==> src/rtl/cacheline_burst_adaptor_pkg.sv <==
// Shared types for the cacheline-to-burst adaptor: widths, line/beat types and FSM states.
package cacheline_burst_adaptor_pkg;
  localparam int LINE_WIDTH = 256;
  localparam int BEAT_WIDTH = 64;

  typedef logic [LINE_WIDTH-1:0] cacheline_t;
  typedef logic [BEAT_WIDTH-1:0] beat_t;

  typedef enum logic [1:0] {
    IDLE  = 2'd0,
    READ  = 2'd1,
    WRITE = 2'd2,
    DONE  = 2'd3
  } adaptor_state_e;
endpackage

==> src/rtl/cacheline_burst_adaptor.sv <==
// Splits one cacheline read/write into a BEATS-long burst on a narrow memory bus and
// reassembles read beats into a full line; one transaction in flight at a time.
module cacheline_burst_adaptor
  import cacheline_burst_adaptor_pkg::*;
#(
  parameter int LINE_WIDTH = cacheline_burst_adaptor_pkg::LINE_WIDTH,
  parameter int BEAT_WIDTH = cacheline_burst_adaptor_pkg::BEAT_WIDTH
) (
  input  logic                  clk,
  input  logic                  rst_n,
  input  logic [31:0]           line_addr_i,
  input  logic                  line_read_i,
  input  logic                  line_write_i,
  input  logic [LINE_WIDTH-1:0] line_wdata_i,
  output logic [LINE_WIDTH-1:0] line_rdata_o,
  output logic                  line_resp_o,
  output logic [31:0]           mem_addr_o,
  output logic                  mem_read_o,
  output logic                  mem_write_o,
  output logic [BEAT_WIDTH-1:0] mem_wdata_o,
  input  logic [BEAT_WIDTH-1:0] mem_rdata_i,
  input  logic                  mem_resp_i
);
  localparam int BEATS = LINE_WIDTH / BEAT_WIDTH;
  localparam int CW    = $clog2(BEATS);
  localparam int OFS   = $clog2(LINE_WIDTH / 8);
  localparam logic [CW-1:0] LAST      = CW'(BEATS - 1);
  localparam logic [31:0]   ADDR_MASK = ~((32'd1 << OFS) - 32'd1);

  adaptor_state_e        state_q;
  logic [CW-1:0]         cnt_q;
  logic [31:0]           addr_q;
  logic [LINE_WIDTH-1:0] wline_q;
  logic [LINE_WIDTH-1:0] rline_q;

  always_ff @(posedge clk or negedge rst_n) begin
    if (!rst_n) begin
      state_q <= IDLE;
      cnt_q   <= '0;
      addr_q  <= '0;
      wline_q <= '0;
      rline_q <= '0;
    end else begin
      case (state_q)
        IDLE: begin
          // Write has priority if the cache ever raises both requests.
          if (line_write_i) begin
            addr_q  <= line_addr_i & ADDR_MASK;
            wline_q <= line_wdata_i;
            state_q <= WRITE;
          end else if (line_read_i) begin
            addr_q  <= line_addr_i & ADDR_MASK;
            state_q <= READ;
          end
        end
        READ: begin
          if (mem_resp_i) begin
            rline_q[BEAT_WIDTH*cnt_q +: BEAT_WIDTH] <= mem_rdata_i;
            if (cnt_q == LAST) begin
              cnt_q   <= '0;
              state_q <= DONE;
            end else begin
              cnt_q <= cnt_q + 1'b1;
            end
          end
        end
        WRITE: begin
          if (mem_resp_i) begin
            if (cnt_q == LAST) begin
              cnt_q   <= '0;
              state_q <= DONE;
            end else begin
              cnt_q <= cnt_q + 1'b1;
            end
          end
        end
        DONE:    state_q <= IDLE;
        default: state_q <= IDLE;
      endcase
    end
  end

  // Memory-side outputs decode straight from the state register so reset clears them at once.
  assign mem_read_o   = (state_q == READ);
  assign mem_write_o  = (state_q == WRITE);
  assign mem_addr_o   = (state_q == READ || state_q == WRITE) ? addr_q : '0;
  assign mem_wdata_o  = (state_q == WRITE) ? wline_q[BEAT_WIDTH*cnt_q +: BEAT_WIDTH] : '0;
  assign line_resp_o  = (state_q == DONE);
  assign line_rdata_o = rline_q;
endmodule

==> config.mk <==
export PLATFORM = ihp-sg13g2
export DESIGN_NAME = cacheline_burst_adaptor
export DESIGN_NICKNAME = d
export VERILOG_FILES = /design/src/rtl/cacheline_burst_adaptor_pkg.sv /design/src/rtl/cacheline_burst_adaptor.sv
export SDC_FILE = /design/constraint.sdc
export NUM_CORES = 1
export LEC_CHECK = 0
export BUFFER_PORTS_ARGS = -buffer_cell sg13g2_buf_2
export CORE_ASPECT_RATIO = 0.5
export CORE_MARGIN = 35
export CORE_UTILIZATION = 40
export DETAILED_ROUTE_END_ITERATION = 16
export GPL_TIMING_DRIVEN = 0
export PLACE_DENSITY = 0.7
export SETUP_SLACK_MARGIN = 0.1
export SYNTH_ARGS = -nofsm -noshare
export SYNTH_HDL_FRONTEND = slang
export SYNTH_SLANG_ARGS = --single-unit
==> constraint.sdc <==
create_clock -name clk -period 1.6 [get_ports clk]
set_clock_uncertainty 0.1 [all_clocks]
set_input_delay 0.24 -clock clk [delete_from_list [all_inputs] [get_ports clk]]
set_output_delay 0.24 -clock clk [all_outputs]
set_load 0.005 [all_outputs]
# Word-level counts from Yosys, hierarchy flattened
# Cells that the tools add are included.
dict set report op_classes {
  addsub 2
  mul 0
  div_mod_pow 0
  order_cmp 0
  eq_ne 7
  shifts 3
  mux 11
  bitwise 0
  n_reduce_logical 9
}
# cell count
set op_table {}
lappend op_table {{256-bit bitwise mux} 1}
lappend op_table {{64-bit by 34-bit variable shift with 256-bit output, first input constant} 1}
lappend op_table {{256-bit by 9-bit variable part select with 64-bit output} 1}
lappend op_table {{64-bit by 34-bit variable part select with 256-bit output} 1}
lappend op_table {{32-bit 2-to-1 mux} 3}
lappend op_table {{64-bit 2-to-1 mux} 1}
lappend op_table {{8-bit negator with 34-bit output} 1}
lappend op_table {{2-bit 2-to-1 mux} 5}
lappend op_table {{2-bit AND reduction} 4}
lappend op_table {{2-bit == test, second input constant} 3}
lappend op_table {{2-bit case mux with 3 select lines} 1}
lappend op_table {{2-bit by 1-bit inequality test with 1-bit output, second input constant} 2}
lappend op_table {{3-bit inequality test, second input constant} 1}
lappend op_table {{3-bit AND reduction} 1}
lappend op_table {{2-bit by 1-bit adder with 2-bit output, second input constant} 1}
lappend op_table {{2-bit by 1-bit == test with 1-bit output, second input constant} 1}
lappend op_table {{2-bit zero test} 1}
lappend op_table {{2-bit nonzero test} 1}
lappend op_table {{2-bit OR reduction} 1}
lappend op_table {{1-bit logical OR} 1}
dict set report word_totals {
  register_bits 548
  latch_bits 0
  ramBits 0
  rom_bits 0
  output_inout_bits 355
  elab_cells 37
  n_memories 0
}

# Logic depth before layout (Yosys ltp)
# Gate-level depths: netlist of the first run.
dict set report depth {
  word_depth 4
  depth_mapped 7
  ltp_nobuf 3
}

# Least setup slack after synthesis of the first run
# No wires, ideal clock.
dict set report synth_path {
  path_type {flip-flop to output port}
  start {reg cnt_q[1]}
  end {out mem_wdata_o[36]}
  arrival_ps 838
  required_time_ps 1260
  setup_slack_ps 422
  path_stages_with_launch 6
  path_buffers 3
  cell_sequence {dfrbpq_1 > buf_8 > buf_8 > buf_4 > mux4_1 > and2_1}
}
dict set report synth_between {
  elab_chain_cells 2
}
# element line_no
set synth_lines {}
lappend synth_lines {{from (decl)} cacheline_burst_adaptor.sv:31} ;# logic [CW-1:0] cnt_q;
lappend synth_lines {{from (signal assigned)} cacheline_burst_adaptor.sv:63} ;# cnt_q <= cnt_q + 1'b1;
lappend synth_lines {{from (signal assigned)} cacheline_burst_adaptor.sv:73} ;# cnt_q <= cnt_q + 1'b1;
lappend synth_lines {{256-bit by 9-bit variable part select with 64-bit output} cacheline_burst_adaptor.sv:87} ;# assign mem_wdata_o = (state_q == WRITE) ? wline_q[BEAT_WIDTH*cnt_q +: BEAT_WIDTH] : '0;
lappend synth_lines {{64-bit 2-to-1 mux} cacheline_burst_adaptor.sv:87}
lappend synth_lines {{to (decl)} cacheline_burst_adaptor.sv:20} ;# output logic [BEAT_WIDTH-1:0] mem_wdata_o,
# No other way between the ends.

# Final worst setup path of the first run
dict set report layout_path {
  start {reg state_q[0]}
  end {reg cnt_q[1]}
}
dict set report layout_between {
  elab_chain_cells 3
  word_cells_on_any_way 4
  classes_between {2 x eq/ne; 2 x reduce/logical}
}
# element line_no
set layout_lines {}
lappend layout_lines {{from (decl)} cacheline_burst_adaptor.sv:30} ;# adaptor_state_e state_q;
lappend layout_lines {{from (signal assigned)} cacheline_burst_adaptor.sv:38} ;# state_q <= IDLE;
lappend layout_lines {{from (signal assigned)} cacheline_burst_adaptor.sv:50} ;# state_q <= WRITE;
lappend layout_lines {{from (signal assigned)} cacheline_burst_adaptor.sv:53} ;# state_q <= READ;
lappend layout_lines {{2-bit by 1-bit == test with 1-bit output or 2-bit == test (tied branches)} cacheline_burst_adaptor.sv:44} ;# case (state_q)
lappend layout_lines {{2-bit OR reduction (no line) *} -}
lappend layout_lines {{2-bit AND reduction (no line) *} -}
# Every way passes the cells marked *; elsewhere a longest branch is shown, timed or not.
# A chain may end at the register's enable or synchronous reset.

==> results of run 1 <==
## state kept, by name (all words and copies together) (netlist names)
signal	flops
addr_q	27
line_rdata_o	256
state_q	2
wline_q	256
cnt_q	2
## final cells by class
cell class,instances,share of cell area
tie,5,0.0005734
buffer,96,0.04650
clock inverter,1,0.00008601
sequential,543,0.4204
clock buffer,97,0.06953
multi-input combinational,716,0.2104
inverter,4,0.0003440
timing repair buffer,1267,0.2522
## worst max-delay path: cells and delay by family, from the launching register on
family                 cells  cell delay (ns)
AND/OR/NAND/NOR            1             0.08
flip-flops                 1             0.18
buffers and inverters     16             1.10
XOR/XNOR                   2             0.22
## report_power, final
part           internal [mW]  total [mW]  switching, mW
combinational           11.8        18.7           6.82
clock                   8.80        13.3           4.45
sequential              25.2        27.0           1.85
total                   45.8        59.0           13.1
## final timing paths
path	from	end	cells past startpoint
setup / recovery	state_q[0]	cnt_q[1]	19
setup reg to reg	state_q[0]	cnt_q[1]	19
min in group asynchronous	rst_n	line_rdata_o[65]	2
max in group asynchronous	rst_n	wline_q[23]	6
hold / removal	line_wdata_i[228]	wline_q[228]	2
hold reg to reg	line_rdata_o[64]	line_rdata_o[64]	1
## timing repair
item,4_1_cts,5_1_grt
setup endpoints to repair,382,281
resized for setup,260,102
hold buffers,327,6
hold endpoints to repair,479,8
cloned,0,0
pin swaps,16,42
setup buffers,36,21
## metrics by stage
| stage | cells | instance area, um^2 | hold WS (ns) | utilization | setup TNS (ns) |
|---|---|---|---|---|---|
| 6_report | 2729 | 63280 | 0.03132 | 0.6068 | -1.516 |
| 3_3_place_gp | 2064 | 48690 | 0.2072 | 0.4669 | -2941.94 |
| 2_1_floorplan | 1364 | 42340 | 0.1979 | - | 0 |
| 3_5_place_dp | 2242 | 49980 | 0.2085 | 0.4793 | -144.93 |
| 5_1_grt | 2729 | 63280 | -0.02042 | 0.6068 | -10.06 |
| 4_1_cts | 2702 | 61970 | 0.001578 | 0.5942 | -4.664 |
## cell families after synthesis
| logic type | synth area share |
|---|---|
| AO/OA/AOI/OAI | 0.0006852 |
| flip-flops | 0.6287 |
| buffers and inverters | 0.05695 |
| AND/OR/NAND/NOR | 0.02371 |
| XOR/XNOR | 0.001029 |
| multiplexers | 0.2888 |
| other | 0.0001715 |
## layout by cell type, fill, tap and decap left out, types with 7 or more instances in the layout
| master | instances |
|---|---|
| buf_1 | 127 |
| dlygate4sd3_1 | 333 |
| buf_4 | 23 |
| mux4_1 | 64 |
| buf_16 | 173 |
| and2_2 | 7 |
| and2_1 | 85 |
| buf_2 | 703 |
| dfrbpq_1 | 542 |
| buf_8 | 101 |
| mux2_1 | 539 |
## layer usage
metal / global-route usage / vias up / wire length, um / part of all wire
Metal4: 0.009152 / 6 / 7401 / 0.054
Metal2: 0.3067 / 9135 / 86410 / 0.63
Metal5: 0 / - / 27 / 0.00020
Metal3: 0.1234 / 696 / 44350 / 0.32
Metal1: - / 8165 / - / -
==> flow_summary.toml, run 1 <==
[synthesis]
syn_inst = 1360
syn_avg_cell_area_um2 = 31.11
ys.flop_type = "dfrbpq_1"
synth_warnings = 1
synth_top_area_frac = 0.6287
synth_area_leader_cell = "dfrbpq_1"
ys_types = 24
post-synth-top-count-cell = "dfrbpq_1"
syn_area_um2 = 42310
ys_ff_latch = 543
synth_area_leaders = "dfrbpq_1 (63%), mux2_1 (23%), mux4_1 (5.8%)"
yosysSeqAreaShare = 0.6287
synth_commonest_cells = "dfrbpq_1 (543), mux2_1 (539), and2_1 (92)"

[worst_setup_path]
worstPathRequired_ns = 1.70
crit_chain = "buf_8, xor2_1, buf_1, buf_1, buf_1, buf_1, buf_1, buf_1, buf_1, buf_2, buf_2, buf_2, buf_2, buf_1, buf_1, buf_1, buf_1, nand3_1, xnor2_1"
cp-start-kind = "register"
arrival_ns = 1.91
cp_max_fo = 5
r2r_slack_ns = -0.21
slowest_delay_ns = 0.18
cp-end-kind = "register"
cp_slowest_cell = "dfrbpq_1"
crit_path_frequent_cell = "buf_1"
critPathKind = "reg2reg"

[routing]
firstDrtPassIters = 5
antenna_left = 0
via_per_inst = 6.597
drt_first_iter_violations = 1458
drc = 0
wirelength_um = 138200
wl_per_cell_um = 50.64
vias = 18000

[power_and_ir_drop]
p_leak_nw = 3346
power.total_mw = 58.96
cellPowerDensity_nw_per_um2 = 931.6
vdd_drop_max_v = 0.01452

[placed_design]
place_congestion = 0.5480
place_ws_ns = -0.6057
portBuffers = 700
dp_hpwl_um = 103000

[die]
start_util = 0.4057
taps = 0
die_area_um2 = 159000
die_x_um = 530.0
rows = 60
design.core.area_um2 = 104300
io_pins = 712
die_h_um = 300.0

[finish]
area_delta_synth_final_pct = 49.57
diodes = 0
drive_above_1_share = 0.3723
final_nets = 3075
n_fill_cell = 4505
seq_area_um2 = 26600
multi_input_area_um2 = 13320

[hold_path]
hold_path.class = "in2reg"

[cts]
clk_path_buf_depth = 3
htreeDepth = 4
cts_tree = "built"
clk_latency_ns = 0.32
clkTransAtPathRegs_ns = 0.03
cts_made_buffers = 85
cts_root_buffer = "buf_16"
cts_sinks = 543

[global_routing]
grt_overflow = 0
grt_start_max_net_pins = 17
track_usage = 0.1048
grt_pass1_vias = 18450
grt_antenna_before_repair = 0
grt_pass1_wl_um = 181400

[timing]
setup_ws_ns = -0.2071
setup_viol = 51
clock.fmax_mhz = 553.4
drv_fanout = 1
hold_violations = 0
finalCritPeriodShare = 1.129
relSlewSlack = 0.8820
worst_slew_pin_slew_ns = 0.2958
fin_crit_ns = 1.807
drv_slew = 0
grt_setup_unrepaired = "yes"

[status]
failed_checks = "fanout limit, setup timing"
status = "complete, but fails checks"

[flow_run]
cap_violations = 0
Note: power is estimated with default switching activity, not from simulation.
==> inputs of run 2 (changes only) <==
==> constraint.sdc (replaced) <==
create_clock -name clk -period 1.7 [get_ports clk]
set_clock_uncertainty 0.1 [all_clocks]
set_input_delay 0.255 -clock clk [delete_from_list [all_inputs] [get_ports clk]]
set_output_delay 0.255 -clock clk [all_outputs]
set_load 0.005 [all_outputs]
==> run 2 against run 1 <==
The run still ends with fanout limit, setup timing unresolved. Wire length shrank 1.8%. Die area unchanged. Combinational power is 7% lower. Global-route usage shrank 0.15 points. Largest cell class unchanged. Worst setup slack better by 0.12 ns. Utilization shrank 1.2 points.
==> flow_summary.toml, run 2 (synthesis gave the netlist of run 1 again) <==
[finish]
layout_commonest_cell = "buf_2"
drive_above_1_share = 0.3673
final_cell_mix = "buf_2 (703), dfrbpq_1 (542), mux2_1 (539), dlygate4sd3_1 (297), buf_16 (166)"
area_delta_synth_final_pct = 46.65
diodes = 0
seq_area_um2 = 26600
final_nets = 3033
final_area_um2 = 62050
multi_input_area_um2 = 13310
utilization = 0.5950
n_fill_cell = 4649

[die]
taps = 0
rows = 60
die_x_um = 530.0
die_h_um = 300.0
design.core.area_um2 = 104300
io_pins = 712
start_util = 0.4057
die_area_um2 = 159000

[worst_setup_path]
cp_max_fo = 4
slowest_delay_ns = 0.20
critPathKind = "reg2reg"
arrival_ns = 1.88
cp_slowest_cell = "dfrbpq_2"
worstPathRequired_ns = 1.80
cp-start-kind = "register"
cp-end-kind = "register"
crit_path_frequent_cell = "buf_1"
crit_chain = "buf_16, xor2_1, buf_1, buf_1, buf_1, buf_1, buf_1, buf_1, buf_1, buf_2, buf_2, buf_2, buf_2, buf_1, buf_1, buf_1, buf_1, nand3_1, xnor2_1"

[placed_design]
dp_hpwl_um = 103000
place_congestion = 0.5480
placed_cell_area_um2 = 49980
portBuffers = 700
place_ws_ns = -0.5207

[routing]
vias = 17620
route.metal4.wl_um = 5899
drt_first_iter_violations = 1343
drc = 0
wirelength_um = 135700
wl_per_cell_um = 50.51
via_per_inst = 6.557
route.metal3.wl_um = 43830
wl_metal2_um = 85980
antenna_left = 0
firstDrtPassIters = 5

[status]
failed_checks = "fanout limit, setup timing"
status = "complete, but fails checks"

[cts]
cts_made_buffers = 85
cts_root_buffer = "buf_16"
cts_sinks = 543
clk_path_buf_depth = 3
cts_tree = "built"
clkTransAtPathRegs_ns = 0.02
clk_latency_ns = 0.32
htreeDepth = 4

[power_and_ir_drop]
sequentialPowerShare = 0.460
share_comb_of_total_power = 0.315
switchingPower_mw = 12.19
p_leak_nw = 3377
cellPowerDensity_nw_per_um2 = 890.7
p_int_mw = 43.08
pwr-share-clk = 0.225
vdd_drop_max_v = 0.009437
netSwitchingFraction = 0.2205

[timing]
drv_slew = 0
setup_viol = 1
hold_violations = 0
fin_crit_ns = 1.782
setup_ws_ns = -0.08228
relSlewSlack = 0.8629
clock.fmax_mhz = 561.1
holdWs_ns = 0.03485
worst_slew_pin_slew_ns = 0.3438
grt_setup_unrepaired = "yes"
finalCritPeriodShare = 1.048
drv_fanout = 1

[global_routing]
grt_overflow = 0
grt_pass1_vias = 18270
grt_pass1_wl_um = 179000
grt_start_max_net_pins = 17
track_usage = 0.1033
grt_antenna_before_repair = 1

[hold_path]
hold_path.class = "in2reg"

[flow_run]
cap_violations = 0
==> run 2: changes by cell type in the layout (fill, tap and decap cells not counted), moves of 2 or more <==
cell / before / now
buf_1: 127 / 147
buf_16: 173 / 166
buf_4: 23 / 25
buf_8: 101 / 80
dlygate4sd3_1: 333 / 297
==> run 2: timing repair <==
item                                   4_1_cts  5_1_grt
pin swaps                                   10       35
setup endpoints to repair                  350      224
setup buffers                               36       15
hold buffers                               283       14
gates resized for setup                    185       87
endpoints found under the hold margin      343       17
==> run 2: final timing paths <==
| check | cells past startpoint | startpoint | end | slack [ns] |
|---|---|---|---|---|
| hold / removal | 2 | line_wdata_i[253] | wline_q[253] | 0.03 |
| min in group asynchronous | 2 | rst_n | line_rdata_o[65] | 0.40 |
| max in group asynchronous | 6 | rst_n | wline_q[23] | 0.27 |
| setup / recovery | 19 | state_q[1] | cnt_q[1] | -0.08 |
| hold reg to reg | 1 | line_rdata_o[110] | line_rdata_o[110] | 0.21 |
| setup reg to reg | 19 | state_q[1] | cnt_q[1] | -0.08 |
==> run 2: cell type report <==
| cell class | count | area share |
|---|---|---|
| inverter | 4 | 0.0003509 |
| buffer | 96 | 0.04743 |
| tie | 5 | 0.0005848 |
| timing repair buffer | 1225 | 0.2374 |
| clock buffer | 97 | 0.07091 |
| sequential | 543 | 0.4287 |
| multi-input combinational | 716 | 0.2145 |
| clock inverter | 1 | 0.00008772 |
==> run 2: per-layer routing <==
metal	GRT usage	up-vias	part of all wire
Metal1	-	8066	-
Metal2	0.3012	8961	0.63
Metal3	0.1231	592	0.32
Metal4	0.008448	0	0.043
Metal5	0	-	0
==> run 2: per-stage QoR <==
stage | power, mW | TNS (ns) | cells
3_5_place_dp | 38.32 | -106.80 | 2242
6_report | 55.27 | -0.08228 | 2687
5_1_grt | 56.83 | -2.568 | 2687
2_1_floorplan | 32.33 | 0 | 1364
3_3_place_gp | 38.21 | -2895.79 | 2064
4_1_cts | 53.59 | -0.1759 | 2658
==> run 2: power groups by stage <==
stage / combinational (mW) / sequential (mW) / clock [mW]
floorplan: 7.43 / 24.9 / 0
global placement: 12.5 / 25.7 / 0
detailed placement: 12.9 / 25.4 / 0
CTS: 16.0 / 25.2 / 12.4
global route: 18.2 / 25.7 / 12.9
finish: 17.4 / 25.4 / 12.4
==> run 2: worst max-delay path, delay by kind of cell (launching register included) <==
| family | cells | cell delay (ns) |
|---|---|---|
| flops | 1 | 0.20 |
| buf+inv | 16 | 1.07 |
| simple gates | 1 | 0.08 |
| xor+xnor | 2 | 0.21 |
